===== config.mk =====
export PLATFORM = asap7
export DESIGN_NAME = adc_avg_decim_flat
export DESIGN_NICKNAME = d
export VERILOG_FILES = /design/src/rtl/adc_avg_pkg.sv /design/src/rtl/adc_avg_decim_if.sv /design/src/rtl/adc_avg_obuf.sv /design/src/rtl/adc_avg_decim.sv /design/src/flat_wrapper.sv
export SDC_FILE = /design/constraint.sdc
export NUM_CORES = 1
export LEC_CHECK = 0
export ABC_AREA = 1
export BUFFER_PORTS_ARGS = -buffer_cell BUFx2_ASAP7_75t_R
export CAP_MARGIN = 20
export CORE_AREA = 3 3 20.5 20.7
export CORNER = TC
export DETAILED_ROUTE_END_ITERATION = 10
export DIE_AREA = 0 0 23.5 23.7
export GPL_TIMING_DRIVEN = 0
export PLACE_DENSITY = 0.55
export SETUP_SLACK_MARGIN = 5.0
export SLEW_MARGIN = 10
export SYNTH_ARGS = -nofsm -noshare
export SYNTH_HDL_FRONTEND = slang
export SYNTH_SLANG_ARGS = --single-unit

===== constraint.sdc =====
# times in ps, capacitances in fF
create_clock -name clk -period 590 [get_ports clk]
set_clock_uncertainty 15 [all_clocks]
set_input_delay 147.5 -clock clk [delete_from_list [all_inputs] [get_ports clk]]
set_output_delay 147.5 -clock clk [all_outputs]
set_load 0.5 [all_outputs]

===== src/rtl/adc_avg_pkg.sv =====
// rtl/adc_avg_pkg.sv - shared constants, FSM states and shift clamp for the averaging decimator
package adc_avg_pkg;

    localparam int DEF_MAX_SHIFT = 6;

    typedef enum logic [0:0] {
        IDLE  = 1'b0,
        ACCUM = 1'b1
    } avg_state_t;

    function automatic int clamp_shift(input int shift, input int max_shift);
        return (shift > max_shift) ? max_shift : shift;
    endfunction

endpackage


===== src/rtl/adc_avg_decim_if.sv =====
// rtl/adc_avg_decim_if.sv - valid/ready result stream carrying averaged sample and sequence number
interface adc_avg_decim_if #(
    parameter int SEQ_W = 8
) ();
    logic [15:0]      out_data;
    logic [SEQ_W-1:0] out_seq;
    logic             out_valid;
    logic             out_ready;

    modport master (
        output out_data,
        output out_seq,
        output out_valid,
        input  out_ready
    );

    modport slave (
        input  out_data,
        input  out_seq,
        input  out_valid,
        output out_ready
    );
endinterface


===== src/rtl/adc_avg_obuf.sv =====
// rtl/adc_avg_obuf.sv - 2-entry result FIFO with registered head and same-cycle read/write
module adc_avg_obuf #(
    parameter int W = 24
) (
    input  logic         clk,
    input  logic         rst,
    input  logic         wr_en,
    input  logic [W-1:0] wr_data,
    input  logic         rd_en,
    output logic         full,
    output logic         head_valid,
    output logic [W-1:0] head_data
);
    logic [W-1:0] tail;
    logic [1:0]   count;
    logic         rd;

    assign rd         = rd_en && (count != 2'd0);
    assign full       = (count == 2'd2);
    assign head_valid = (count != 2'd0);

    // A write while full and not read is simply not taken; the caller counts it as a drop.
    always_ff @(posedge clk) begin
        if (rst) begin
            count     <= 2'd0;
            head_data <= '0;
            tail      <= '0;
        end else begin
            case (count)
                2'd0: begin
                    if (wr_en) begin
                        head_data <= wr_data;
                        count     <= 2'd1;
                    end
                end
                2'd1: begin
                    if (rd && wr_en) begin
                        head_data <= wr_data;
                    end else if (rd) begin
                        count <= 2'd0;
                    end else if (wr_en) begin
                        tail  <= wr_data;
                        count <= 2'd2;
                    end
                end
                2'd2: begin
                    if (rd) begin
                        head_data <= tail;
                        if (wr_en) begin
                            tail <= wr_data;
                        end else begin
                            count <= 2'd1;
                        end
                    end
                end
                default: count <= 2'd0;
            endcase
        end
    end
endmodule


===== src/rtl/adc_avg_decim.sv =====
// rtl/adc_avg_decim.sv - boxcar-averaging decimator over 2^shift samples with buffered, drop-counted output
module adc_avg_decim
    import adc_avg_pkg::*;
#(
    parameter int MAX_SHIFT = DEF_MAX_SHIFT,
    parameter int SEQ_W     = 8,
    localparam int SH_W     = $clog2(MAX_SHIFT + 1)
) (
    input  logic             clk,
    input  logic             rst,
    input  logic             enable,
    input  logic [SH_W-1:0]  cfg_shift,
    input  logic [15:0]      adc_data,
    input  logic             adc_data_en,
    adc_avg_decim_if.master  res,
    output logic             ovf_sticky,
    input  logic             ovf_clr,
    output logic [15:0]      drop_cnt
);
    localparam int ACC_W = 16 + MAX_SHIFT;
    localparam int CNT_W = MAX_SHIFT + 1;

    avg_state_t        state;
    logic [SH_W-1:0]   shift_q;
    logic [SH_W-1:0]   shift_next;
    logic [ACC_W-1:0]  acc;
    logic [ACC_W-1:0]  sum;
    logic [CNT_W-1:0]  cnt;
    logic [CNT_W-1:0]  win_last;
    logic [SEQ_W-1:0]  seq;
    logic [15:0]       result;
    logic              take;
    logic              win_done;
    logic              fifo_full;
    logic              fifo_rd;
    logic              drop;
    logic [15+SEQ_W:0] head;

    assign shift_next = SH_W'(clamp_shift(int'(cfg_shift), MAX_SHIFT));
    assign take       = (state == ACCUM) && enable && adc_data_en;
    assign win_last   = (CNT_W'(1) << shift_q) - CNT_W'(1);
    assign win_done   = take && (cnt == win_last);
    assign sum        = acc + ACC_W'(adc_data);
    assign result     = 16'(sum >> shift_q);
    assign fifo_rd    = res.out_valid && res.out_ready;
    assign drop       = win_done && fifo_full && !fifo_rd;

    always_ff @(posedge clk) begin
        if (rst) begin
            state   <= IDLE;
            shift_q <= '0;
            acc     <= '0;
            cnt     <= '0;
            seq     <= '0;
        end else begin
            case (state)
                IDLE: begin
                    if (enable) begin
                        state   <= ACCUM;
                        shift_q <= shift_next;
                        acc     <= '0;
                        cnt     <= '0;
                    end
                end
                ACCUM: begin
                    // Dropping enable wins over a same-cycle strobe; that sample is discarded too.
                    if (!enable) begin
                        state <= IDLE;
                        acc   <= '0;
                        cnt   <= '0;
                    end else if (win_done) begin
                        acc     <= '0;
                        cnt     <= '0;
                        seq     <= seq + SEQ_W'(1);
                        shift_q <= shift_next;
                    end else if (take) begin
                        acc <= sum;
                        cnt <= cnt + CNT_W'(1);
                    end
                end
                default: state <= IDLE;
            endcase
        end
    end

    always_ff @(posedge clk) begin
        if (rst) begin
            ovf_sticky <= 1'b0;
            drop_cnt   <= '0;
        end else if (ovf_clr) begin
            ovf_sticky <= 1'b0;
            drop_cnt   <= '0;
        end else if (drop) begin
            ovf_sticky <= 1'b1;
            if (drop_cnt != 16'hFFFF) begin
                drop_cnt <= drop_cnt + 16'd1;
            end
        end
    end

    adc_avg_obuf #(
        .W(16 + SEQ_W)
    ) u_obuf (
        .clk       (clk),
        .rst       (rst),
        .wr_en     (win_done),
        .wr_data   ({result, seq}),
        .rd_en     (res.out_ready),
        .full      (fifo_full),
        .head_valid(res.out_valid),
        .head_data (head)
    );

    assign res.out_data = head[15+SEQ_W:SEQ_W];
    assign res.out_seq  = head[SEQ_W-1:0];
endmodule


===== src/flat_wrapper.sv =====
// flat-port wrapper written by rule: the top's interface ports become plain ports
module adc_avg_decim_flat import adc_avg_pkg::*;
#(
    parameter int MAX_SHIFT = DEF_MAX_SHIFT,
    parameter int SEQ_W     = 8,
    localparam int SH_W     = $clog2(MAX_SHIFT + 1)
)
  (clk, rst, enable, cfg_shift, adc_data, adc_data_en, ovf_sticky, ovf_clr, drop_cnt, res_out_data, res_out_seq, res_out_valid, res_out_ready);
  adc_avg_decim_if #(.SEQ_W(SEQ_W)) res_i ();
  input  logic clk;
  input  logic rst;
  input  logic enable;
  input  logic [SH_W-1:0] cfg_shift;
  input  logic [15:0] adc_data;
  input  logic adc_data_en;
  output logic ovf_sticky;
  input  logic ovf_clr;
  output logic [15:0] drop_cnt;
  output wire logic [$bits(res_i.out_data)-1:0] res_out_data;
  output wire logic [$bits(res_i.out_seq)-1:0] res_out_seq;
  output wire logic [$bits(res_i.out_valid)-1:0] res_out_valid;
  input wire logic [$bits(res_i.out_ready)-1:0] res_out_ready;
  assign res_out_data = res_i.out_data;
  assign res_out_seq = res_i.out_seq;
  assign res_out_valid = res_i.out_valid;
  assign res_i.out_ready = res_out_ready;
  adc_avg_decim #(.MAX_SHIFT(MAX_SHIFT), .SEQ_W(SEQ_W)) u_core (.clk(clk), .rst(rst), .enable(enable), .cfg_shift(cfg_shift), .adc_data(adc_data), .adc_data_en(adc_data_en), .res(res_i), .ovf_sticky(ovf_sticky), .ovf_clr(ovf_clr), .drop_cnt(drop_cnt));
endmodule

Word-level counts from Yosys, hierarchy flattened. Index checks and enable logic that the tools add are counted.

Flip-flop bits (word level): 108. Bits of input ports: 25. Output and inout bits: 42.

$add $sub $neg: 5. Order comparisons: 1. Equal/unequal tests: 15. Shift-type cells: 2. Multiplexer cells: 32. Bitwise gates (word level): 1. Reductions and logical operators: 20.

Operators with widths (number): 24-bit two-way mux (7); 22-bit two-way mux (4); 24-bit case mux with 3 select lines (1); 24-bit case mux with 2 select lines (1); 22-bit case mux with 2 select lines (1); 7-bit two-way mux (4); 22-bit by 16-bit adder with 22-bit output (1); 22-bit by 3-bit right shift with 16-bit output (1); 2-bit inequality test (second input constant) (9); 16-bit by 1-bit adder with 16-bit output (second input constant) (1); 16-bit inequality test (second input constant) (1); 7-bit case mux with 2 select lines (1); 2-bit two-way mux (6); 3-bit two-way mux (4); 8-bit by 1-bit adder with 8-bit output (second input constant) (1); 4-bit AND reduction (2); 7-bit by 1-bit adder with 7-bit output (second input constant) (1); 7-bit == test (1); 1-bit logical AND (7); 1-bit by 3-bit << shifter with 7-bit output (first input constant) (1); 7-bit by 2-bit subtractor with 7-bit output (second input constant) (1); 2-bit case mux with 3 select lines (1); 3-bit case mux with 2 select lines (1); 3-bit AND reduction (2); 14 further kinds (16).

Depth between registers and ports, before layout. Gate-level depths: netlist (run 1).

Depth after elaboration: 8. Depth in mapped cells: 17. Depth with buffers taken out: 17.

Modules after synthesis. From an unflattened synthesis (run 1), not the netlist that was laid out.

Cell total of the unflattened synthesis: 1156. Area total of the unflattened synthesis: 134.530 um^2.

Modules (own cells, without submodules): adc_avg_decim (instances 1, cells each 809, area each 90.192 um^2); adc_avg_obuf (instances 1, cells each 347, area each 44.338 um^2).

Worst setup path after synthesis (run 1). Ideal clock, no wire load.

Path type: in2reg. Start: input port adc_data[0]. End: register u_core.u_obuf.head_data[21]. Library setup time: 21.5 ps. Arrival time: 454.2 ps. Data required time: 553.5 ps. Path slack: 99.3 ps. Stages on the path: 16. Path buffers: 0. Cell sequence: INVx1 NOR2x1 FAx1 INVx1 OAI21x1 OAI21x1 AOI21x1 OAI21x1 NOR2x1 NOR2x1 NOR2x1 OAI21x1 AOI21x1 OAI21x1 NAND2x1 AOI21x1.

Cells in the longest elaborated chain, start to end: 4.

RTL lines: start, declared (RTL line flat_wrapper.sv:14) `input logic [15:0] adc_data;`; 22-bit by 16-bit adder with 22-bit output * (RTL line adc_avg_decim.sv:43) `assign sum = acc + ACC_W'(adc_data);`; 22-bit by 3-bit right shift with 16-bit output * (RTL line adc_avg_decim.sv:44) `assign result = 16'(sum >> shift_q);`; 24-bit two-way mux, on equally long branches (RTL line adc_avg_obuf.sv:37, adc_avg_obuf.sv:31); 24-bit case mux with 3 select lines * (RTL line adc_avg_obuf.sv:29) `case (count)`; end signal, assigned (RTL line adc_avg_obuf.sv:32) `head_data <= wr_data;`; end signal, assigned (RTL line adc_avg_obuf.sv:38) `head_data <= wr_data;`; end signal, assigned (RTL line adc_avg_obuf.sv:48) `head_data <= tail;`; end, declared (RTL line adc_avg_obuf.sv:12) `output logic [W-1:0] head_data`.

Mark *: on every way between the ends. The rest lies on a longest branch, timed or not. The select of a mux whose other input is x is not followed. A chain may end at the register's enable or synchronous reset.

Worst setup path after layout (run 1).
Start: input port adc_data[0]. End: register u_core.u_obuf.head_data[17].

The elaborated chain is that of the path after synthesis.

==> results of run 1 <==
## how the worst min path moves through the flow
stage	cells after the start	slack, ps	to	start
floorplan	1	36	u_core.u_obuf.tail[5]	u_core.seq[5]
global placement	1	37	u_core.u_obuf.tail[5]	u_core.seq[5]
detailed placement	1	38	u_core.u_obuf.tail[5]	u_core.seq[5]
CTS	1	36	u_core.u_obuf.tail[5]	u_core.seq[5]
global route	1	38	u_core.drop_cnt[4]	u_core.drop_cnt[4]
finish	1	34	u_core.u_obuf.tail[5]	u_core.seq[5]
## layout by cell type (no fill, tap or decap), drive strengths merged, types with 3 or more instances in the layout
master,n
AOI21,122
NAND3,8
NOR2,111
AND3,58
AOI22,4
AND2,66
OA211,10
XOR2,27
DFFHQN,108
AND4,3
INV,151
OA21,39
CKINVDC,3
BUF,122
XNOR2,16
NAND2,110
OAI21,82
AO21,72
OR3,10
## power by group
part | switching, mW | internal, mW | total, mW
logic | 0.0671 | 0.0399 | 0.107
clock network | 0.0915 | 0.0381 | 0.130
registers | 0.00194 | 0.218 | 0.220
## flip-flops by register name, indices dropped and copies added, names as in the netlist
name and cells:
u_core.u_obuf.head_data 24, u_core.u_obuf.tail 24, u_core.acc 22, u_core.drop_cnt 16, u_core.seq 8, u_core.cnt 7, u_core.shift_q 3, u_core.u_obuf.count 2
u_core.ovf_sticky 1, u_core.state 1
## synth_stat cells (all sizes together), types with 2 or more instances
cell / number / area share, %
AND3: 58 / 4.2
INV: 147 / 5.4
OR3: 10 / 0.73
NOR2: 111 / 8.2
NAND2: 110 / 8.1
OR2: 2 / 0.15
AOI22: 4 / 0.49
OA21: 39 / 3.3
AND4: 3 / 0.27
AND5: 2 / 0.19
AOI21: 122 / 12
AO21: 72 / 5.3
AOI211: 2 / 0.29
OAI21: 82 / 8.0
XNOR2: 16 / 2.2
AO22: 2 / 0.22
AND2: 66 / 4.9
DFFHQN: 108 / 26
AO221: 2 / 0.24
OA211: 10 / 0.97
BUF: 47 / 3.6
XOR2: 27 / 3.6
NAND3: 8 / 1.1
## cell type report
type                            count  area [um^2]
Multi-Input combinational cell    754         77.9
Buffer                             47         4.30
Tap cell                          128         3.73
Clock buffer                        9        0.919
Inverter                          147         6.50
Clock inverter                      7         1.49
Fill cell                        1700          170
Timing Repair Buffer               66         4.81
Sequential cell                   108         31.5
## metrics by stage
stage	worst slack (ps)	std cells	total power, mW	utilization [%]
after floorplan	99.3	1056	0.319	-
after global placement	35.9	1250	0.338	42.7
after detailed placement	35.7	1250	0.339	42.7
after CTS	116	1266	0.463	43.5
after global routing	95.0	1266	0.474	43.5
final	117	1266	0.457	43.5
## logic make-up (layout without fill, tap and decap cells)
| logic type | after synthesis | count (layout) | synth area share (%) |
|---|---|---|---|
| AOI/OAI and AO/OA | 337 | 337 | 30.8 |
| DFF | 108 | 108 | 26.2 |
| adders and majority gates | 2 | 2 | 0.279 |
| buffers and inverters | 194 | 276 | 8.99 |
| xor gates and xnor gates | 43 | 43 | 5.77 |
| and+or+nand+nor | 372 | 372 | 28.0 |
## routing by layer
layer  GRT usage (%)  routed length [um]
M4              1.46                 152
M6                 0                   0
M2              13.8                1180
M3              11.4                1270
M5              1.28                  62
M7                 0                   0
## worst max-delay path, cell delays in order
cell     delay [ps]
BUFx2            19
INVx1            15
NOR2x1           16
FAx1             20
INVx1            27
OAI21x1          23
OAI21x1          32
AOI21x1          24
OAI21x1          33
NOR2x1           26
NOR2x1           21
NOR2x1           20
OAI21x1          25
AOI21x1          16
OAI21x1          18
NAND2x1          14
AOI21x1          13
==> impl_metrics.yaml, run 1 <==
floorplan:
  core_um2: 301
  rows: 64
  ios: 67
  start_util_pct: 39.9
  die_w_um: 23.5
  fp.dieH_um: 23.7
  dieArea_um2: 557
cells_and_area:
  syn_to_final_growth_pct: 9.11
  drive_gt1_share_pct: 26.2
  num_antenna_cells: 0
  final_cell_area_um2: 131
  fin_nets: 1159
drt:
  firstDrtPassIters: 4
  vias_per_cell: 6.68
  drt-total-wl_um: 2660
  drc: 0
  routedWlPerCell_um: 2.10
  ant_nets: 0
  drtIter0Drc: 97
  num_vias: 8460
worst_hold_path:
  hold_class: "flip-flop to flip-flop"
cts:
  cts_root_buffer: "BUFx4"
  cts_tree: "done"
  clockBufferDepth: 2
  clkTransAtPathRegs_ps: 39
  cts_sinks: 108
  holdBufCountCts: 0
  cts.repair.resized: 0
  cts-buffers-inserted: 9
  h-tree-depth: 3
  clk_latency_ps: 72
  cts_setup_buffers: 0
place:
  io_buffers: 66
  place.gp.congestion: 0.540
  place_hpwl_um: 2190
  placed_area_um2: 129
setup_path:
  r2r_slack_ps: 139
  startpoint: "adc_data[0]"
  critical_path.max_fanout: 4
  required_ps: 631
  rr_worst_depth: 15
  timing.rr.end: "u_core.u_obuf.head_data[17]"
  start_kind: "input pin"
  crit_path_end: "u_core.u_obuf.head_data[17]"
  path_class: "input pin to flip-flop"
  cp-end-kind: "flip-flop"
  arrival_ps: 514
  reg2reg_from: "u_core.acc[1]"
logic_synthesis:
  ys_async_sr_fraction_pct: 0
  synth_cells: 1056
  synth_cell_types: 41
  syn_area_per_cell_um2: 0.114
  yosys_register_bits: 108
  yosysWarnings: 1
  synthesis.nets: 1082
  syn_area_um2: 120
  synthFlopType: "DFFHQNx1"
  yosysSeqAreaShare_pct: 26.2
timing:
  fin_crit_ps: 473
  setup_viol: 0
  rsz0062_at_grt: "no"
  fmax_ghz: 2.11
  maxSlewViolCount: 0
  hold_viol_final: 0
  min_period_over_period_pct: 80.2
  setup_tns_ps: 0
  slew_headroom_pct: 78.1
  tightest_slew_ps: 70.1
  whs_ps: 34.1
grt:
  grt_pass1_vias: 7799
  grtUsageTotal_pct: 5.79
  gr-total-overflow: 0
  grt_start_max_net_pins: 22
  grt_first_pass_wirelength_um: 4160
flow_run:
  drv_cap: 0
power_and_ir_drop:
  leakage_nw: 122
  ir_drop_mv: 1.29
  cellPowerDensity_mw_per_mm2: 3480
run_status:
  status: "finished, final reports clean"
Note: power is estimated with default switching activity, not from simulation.
==> inputs of run 2 (changes only) <==
- clock period: 590 -> 450 ps (I/O delays scaled with it)
==> run 2 against run 1 <==
Utilization increased by 0.32 points. Die area did not move. Via count grew 0.67%. Register-to-register slack worse by 110 ps. Critical path type is now flip-flop to flip-flop. Global-route usage about the same. Sequential share of layout area decreased by 0.18 points. Critical path depth shrank 3. First-iteration DRC count rose by 28%. Non-clock buffer count is 7 higher. Total power is 31% higher. Design area up 0.74%.
==> impl_metrics.yaml, run 2 (synthesized netlist as in run 1, its figures left out) <==
worst_hold_path:
  hold_class: "flip-flop to flip-flop"
setup_path:
  cp_top_family: "simple AND/OR/NAND/NOR gates"
  crit_top_cell: "NAND2x1"
  crit_slowest_cell: "DFFHQNx1"
  required_ps: 491
  slowest_delay_ps: 75
  path_cells: "XNOR2x1 -> NAND2x1 -> NOR2x1 -> NAND2x1 -> AOI21x1 -> OAI21x1 -> INVx2 -> OAI21x1 -> NAND2x1 -> NAND2x1 -> AOI21x1 -> NOR2x1 -> OAI21x1 -> AOI21x1"
  arrival_ps: 460
  worst-path-buf-inv: 1
  path_class: "flip-flop to flip-flop"
  start_kind: "flip-flop"
  cp-end-kind: "flip-flop"
  critical_path.max_fanout: 4
cells_and_area:
  final_cells: 1273
  n_fill_cell: 1693
  final_common_cell: "INVx1"
  regArea_um2: 31.5
  layout_common_cells: "141 x INVx1, 122 x AOI21x1, 109 x NAND2x1"
  syn_to_final_growth_pct: 9.92
  fin_nets: 1166
  num_antenna_cells: 0
  reg_top3: "u_core.u_obuf.head_data: 24 flops, u_core.u_obuf.tail: 24 flops, u_core.acc: 22 flops"
  drive_gt1_share_pct: 26.8
  multi_input_area_um2: 78.0
place:
  io_buffers: 66
  place_ws_ps: -60.7
  place_hpwl_um: 2180
  dp.cells: 1250
  place.gp.congestion: 0.543
grt:
  grt.m4_usage_pct: 1.55
  grt_pass1_vias: 7938
  m3_usage_pct: 11.5
  top_usage_layer: "M2"
  grtUsageTotal_pct: 5.79
  grt_util_m2_pct: 13.5
  gr-total-overflow: 0
  grt_first_pass_wirelength_um: 4180
  grt_start_max_net_pins: 22
timing:
  rsz0062_at_grt: "no"
  tightest_slew_ps: 71.7
  setup_tns_ps: 0
  setup_viol: 0
  hold_viol_final: 0
  maxSlewViolCount: 0
  min_period_over_period_pct: 93.2
  slew_headroom_pct: 77.6
  fin_crit_ps: 419
  setup_slack_ps: 30.8
  fmax_ghz: 2.39
drt:
  firstDrtPassIters: 4
  vias_per_cell: 6.69
  drt-total-wl_um: 2650
  num_vias: 8517
  routedWlPerCell_um: 2.08
  drc: 0
  drtIter0Drc: 124
  ant_nets: 0
cts:
  cts_sinks: 108
  cts.repair.resized: 0
  h-tree-depth: 3
  cts_root_buffer: "BUFx4"
  clockBufferDepth: 2
  clkTransAtPathRegs_ps: 38
  cts_tree: "done"
  clk_latency_ps: 72
  holdBufCountCts: 0
  cts-buffers-inserted: 9
floorplan:
  ios: 67
  rows: 64
  fp.dieH_um: 23.7
  start_util_pct: 39.9
  core_um2: 301
  die_w_um: 23.5
  dieArea_um2: 557
run_status:
  status: "finished, final reports clean"
power_and_ir_drop:
  leakage_nw: 124
  total_power_mw: 0.600
  cellPowerDensity_mw_per_mm2: 4540
  ir_drop_mv: 1.55
flow_run:
  drv_cap: 0
-- run 2: cell count changes in the layout (fill, tap and decap cells not counted), sizes merged --
cell,change
BUF,+7
CKINVDC,+1
INV,-1
-- run 2: path summary, 6_finish.rpt --
kind	slack [ps]	cells after the start	end	start
setup / recovery	31	14	u_core.u_obuf.head_data[18]	u_core.acc[13]
hold / removal	36	1	u_core.u_obuf.tail[5]	u_core.seq[5]
setup reg to reg	31	14	u_core.u_obuf.head_data[18]	u_core.acc[13]
hold reg to reg	36	1	u_core.u_obuf.tail[5]	u_core.seq[5]
-- run 2: final cells by class --
| class | instances | area share, % |
|---|---|---|
| Multi-Input combinational cell | 754 | 59.0 |
| Clock buffer | 9 | 0.695 |
| Buffer | 47 | 3.25 |
| Sequential cell | 108 | 23.8 |
| Tap cell | 128 | 2.82 |
| Clock inverter | 7 | 1.32 |
| Inverter | 147 | 4.95 |
| Timing Repair Buffer | 73 | 4.10 |
-- run 2: power breakdown --
group	switching [mW]	internal [mW]	total (mW)
clock network	0.120	0.0500	0.170
logic	0.0884	0.0526	0.141
registers	0.00256	0.286	0.289
-- run 2: repair_timing --
item                                    4_1_cts  5_1_grt
setup buffers                                 2        5
pin swaps                                     0        2
endpoints found under the setup margin        9       11
-- run 2: metrics by stage --
stage	hold slack [ps]	utilization [%]	instance area [um^2]
6_report	35.5	43.8	132
4_1_cts	36.0	43.7	132
3_3_place_gp	36.8	42.8	129
2_1_floorplan	36.4	-	120
5_1_grt	37.5	43.8	132
3_5_place_dp	37.6	42.8	129
-- run 2: metal layers --
| layer | routed length, um | vias to the layer above |
|---|---|---|
| M7 | 0 | - |
| M3 | 1270 | 236 |
| M6 | 0 | 0 |
| M2 | 1150 | 4633 |
| M1 | - | 3592 |
| M4 | 156 | 56 |
| M5 | 69 | 0 |
==> inputs of run 3 (changes only) <==
- ABC_AREA: 1 -> default
- CORE_AREA: 3 3 20.5 20.7 -> 3 3 19.8 20
- DIE_AREA: 0 0 23.5 23.7 -> 0 0 22.8 23
- SLEW_MARGIN: 10 -> 30
==> run 3 against run 2 <==
The run now ends with negative setup slack unresolved. Design area fell by 3.8%. Area after synthesis fell by 7.8%. Sequential power barely moved. Clock power rose by 9%. Combinational power fell by 8%. Utilization rose by 1.5 points. Worst setup slack got worse by 49 ps. Count of clock-buffer cells in the layout rose by 1. Non-clock buffer count rose by 42. Worst hold slack improved by 6.3 ps. Total power rose by 0.50%. Critical endpoint is now u_core.u_obuf.tail[22]. Highest routed layer unchanged.
==> impl_metrics.yaml, run 3 <==
cells_and_area:
  final_common_cell: "DFFHQNx1"
  final_util_pct: 45.3
  syn_to_final_growth_pct: 14.6
  num_antenna_cells: 0
  multi_input_area_um2: 71.4
  fin_nets: 1061
  final_cells: 1164
  final_cell_area_um2: 127
  regArea_um2: 31.5
  layout_common_cells: "108 x DFFHQNx1, 106 x BUFx2, 98 x INVx1"
  drive_gt1_share_pct: 45.2
  reg_top3: "u_core.u_obuf.head_data: 24 flops, u_core.u_obuf.tail: 24 flops, u_core.acc: 22 flops"
  n_fill_cell: 1502
floorplan:
  ios: 67
  start_util_pct: 39.6
  fp.dieH_um: 23
  die_w_um: 22.8
  dieArea_um2: 524
  rows: 62
  core_um2: 280
logic_synthesis:
  synth_cell_types: 46
  synth_commonest_cells: "108 x DFFHQNx1, 103 x INVx1, 71 x AND2x2"
  yosysTopAreaCell: "DFFHQNx1"
  synthFlopType: "DFFHQNx1"
  synth_comb_area_leader: "compound AO/OA/AOI/OAI gates"
  synth_area_leaders: "DFFHQNx1 28%, OA211x2 6.6%, AND2x2 5.6%"
  synth_cells: 914
  yosysSeqAreaShare_pct: 28.4
  syn_area_um2: 111
  synth-simple-area-share_pct: 26.8
  synthAdderAreaFrac_pct: 0.302
  synthesis.nets: 940
  synth_compound_area_share_pct: 30.9
  synth.top_cell.area_share_pct: 28.4
  yosys_register_bits: 108
  synth.most_common_cell: "DFFHQNx1"
  syn_area_per_cell_um2: 0.121
  ys_async_sr_fraction_pct: 0
  synth_xor_area_share_pct: 5.94
  yosysWarnings: 1
place:
  dp.cells: 1104
  placed_area_um2: 120
  place_hpwl_um: 2200
  place_ws_ps: -124
  io_buffers: 66
  place.gp.congestion: 0.574
drt:
  firstDrtPassIters: 5
  routedWlPerCell_um: 2.46
  num_vias: 8780
  vias_per_cell: 7.54
  drc: 0
  drt-total-wl_um: 2860
  drtIter0Drc: 157
  ant_nets: 0
setup_path:
  cp-end-kind: "flip-flop"
  arrival_ps: 522
  crit_slowest_cell: "AO221x1"
  slowest_delay_ps: 39
  reg2reg_from: "u_core.acc[0]"
  critical_path.max_fanout: 6
  cp_top_family: "compound AO/OA/AOI/OAI gates"
  required_ps: 504
  r2r_slack_ps: -18
  startpoint: "adc_data[0]"
  path_class: "input pin to flip-flop"
  path_depth: 15
  crit_path_end: "u_core.u_obuf.tail[22]"
  timing.rr.end: "u_core.u_obuf.tail[22]"
  start_kind: "input pin"
  path_cells: "BUFx3 -> INVx11 -> NOR2x2 -> FAx1 -> INVx1 -> AO221x1 -> AND4x2 -> OA211x2 -> OR4x1 -> BUFx6f -> XNOR2x2 -> OA211x2 -> OA21x2 -> AO221x1 -> OA211x2"
  worst-path-buf-inv: 4
  rr_worst_depth: 13
  crit_top_cell: "OA211x2"
timing:
  hold_viol_final: 0
  setup_viol: 21
  setup_tns_ps: -139
  slew_headroom_pct: 63.0
  min_period_over_period_pct: 104
  whs_ps: 41.8
  fmax_ghz: 2.14
  fin_crit_ps: 468
  maxSlewViolCount: 0
  setup_slack_ps: -18.2
  rsz0062_at_grt: "yes"
  tightest_slew_ps: 119
run_status:
  violations: "negative setup slack"
  status: "complete, but fails checks"
grt:
  gr-total-overflow: 0
  grt_pass1_vias: 7685
  grt_first_pass_wirelength_um: 4300
  grtUsageTotal_pct: 6.36
  grt_start_max_net_pins: 21
cts:
  holdBufCountCts: 0
  clkTransAtPathRegs_ps: 36
  cts_root_buffer: "BUFx4"
  cts_sinks: 108
  cts_tree: "done"
  clockBufferDepth: 2
  h-tree-depth: 3
  clk_latency_ps: 74
  cts-buffers-inserted: 9
power_and_ir_drop:
  ir_drop_mv: 1.86
  cellPowerDensity_mw_per_mm2: 4740
  leakage_nw: 126
  total_power_mw: 0.603
worst_hold_path:
  hold_class: "flip-flop to flip-flop"
flow_run:
  drv_cap: 0
run 3: cell count changes after synthesis, moves of 26 or more:
| cell | change |
|---|---|
| OR2x2 | +26 |
| INVx1 | -39 |
| AOI21x1 | -110 |
| OAI21x1 | -65 |
| NAND2x1 | -41 |
| NOR2x1 | -74 |
| OA211x2 | +53 |
run 3: how the worst min path moves through the flow:
stage,slack [ps],from,cells after the start,endpoint
after floorplan,41,u_core.u_obuf.tail[15],1,u_core.u_obuf.tail[15]
after global routing,41,enable,2,u_core.state
after detailed placement,42,u_core.u_obuf.tail[15],1,u_core.u_obuf.tail[15]
after CTS,42,u_core.u_obuf.tail[15],1,u_core.u_obuf.tail[15]
final,42,u_core.u_obuf.tail[15],1,u_core.u_obuf.tail[15]
after global placement,42,u_core.u_obuf.tail[15],1,u_core.u_obuf.tail[15]
run 3: logic make-up after synthesis:
family / Yosys count
fa+ha+maj: 2
flops: 108
simple gates: 325
compound gates: 283
buf+inv: 155
xor+xnor: 41
run 3: cell type report:
class / count / area share [%]
Buffer: 52 / 3.46
Clock buffer: 10 / 1.07
Clock inverter: 6 / 1.03
Inverter: 103 / 3.71
Multi-Input combinational cell: 651 / 56.2
Sequential cell: 108 / 24.8
Tap cell: 124 / 2.85
Timing Repair Buffer: 110 / 6.91
run 3: report_power, final:
group          internal [mW]  total (mW)  switching, mW
combinational         0.0598       0.130         0.0700
sequential             0.285       0.287        0.00178
clock                 0.0690       0.186          0.117
total                  0.414       0.603          0.188
run 3: routing by layer:
| layer | GRT usage (%) | up-vias | wire length, um | share of wire (%) |
|---|---|---|---|---|
| M5 | 1.59 | 0 | 79 | 2.8 |
| M2 | 15.3 | 4854 | 1260 | 44 |
| M3 | 12.5 | 403 | 1340 | 47 |
| M6 | 0 | 0 | 0 | 0 |
| M4 | 1.34 | 57 | 183 | 6.4 |
| M7 | 0 | - | 0 | 0 |
| M1 | - | 3466 | - | - |
run 3: what timing repair did:
action,CTS,global route
gates cloned,0,1
resized for setup,17,11
setup endpoints to repair,45,43
endpoints found under the hold margin,0,0
pin swaps,32,31
setup buffers,26,17
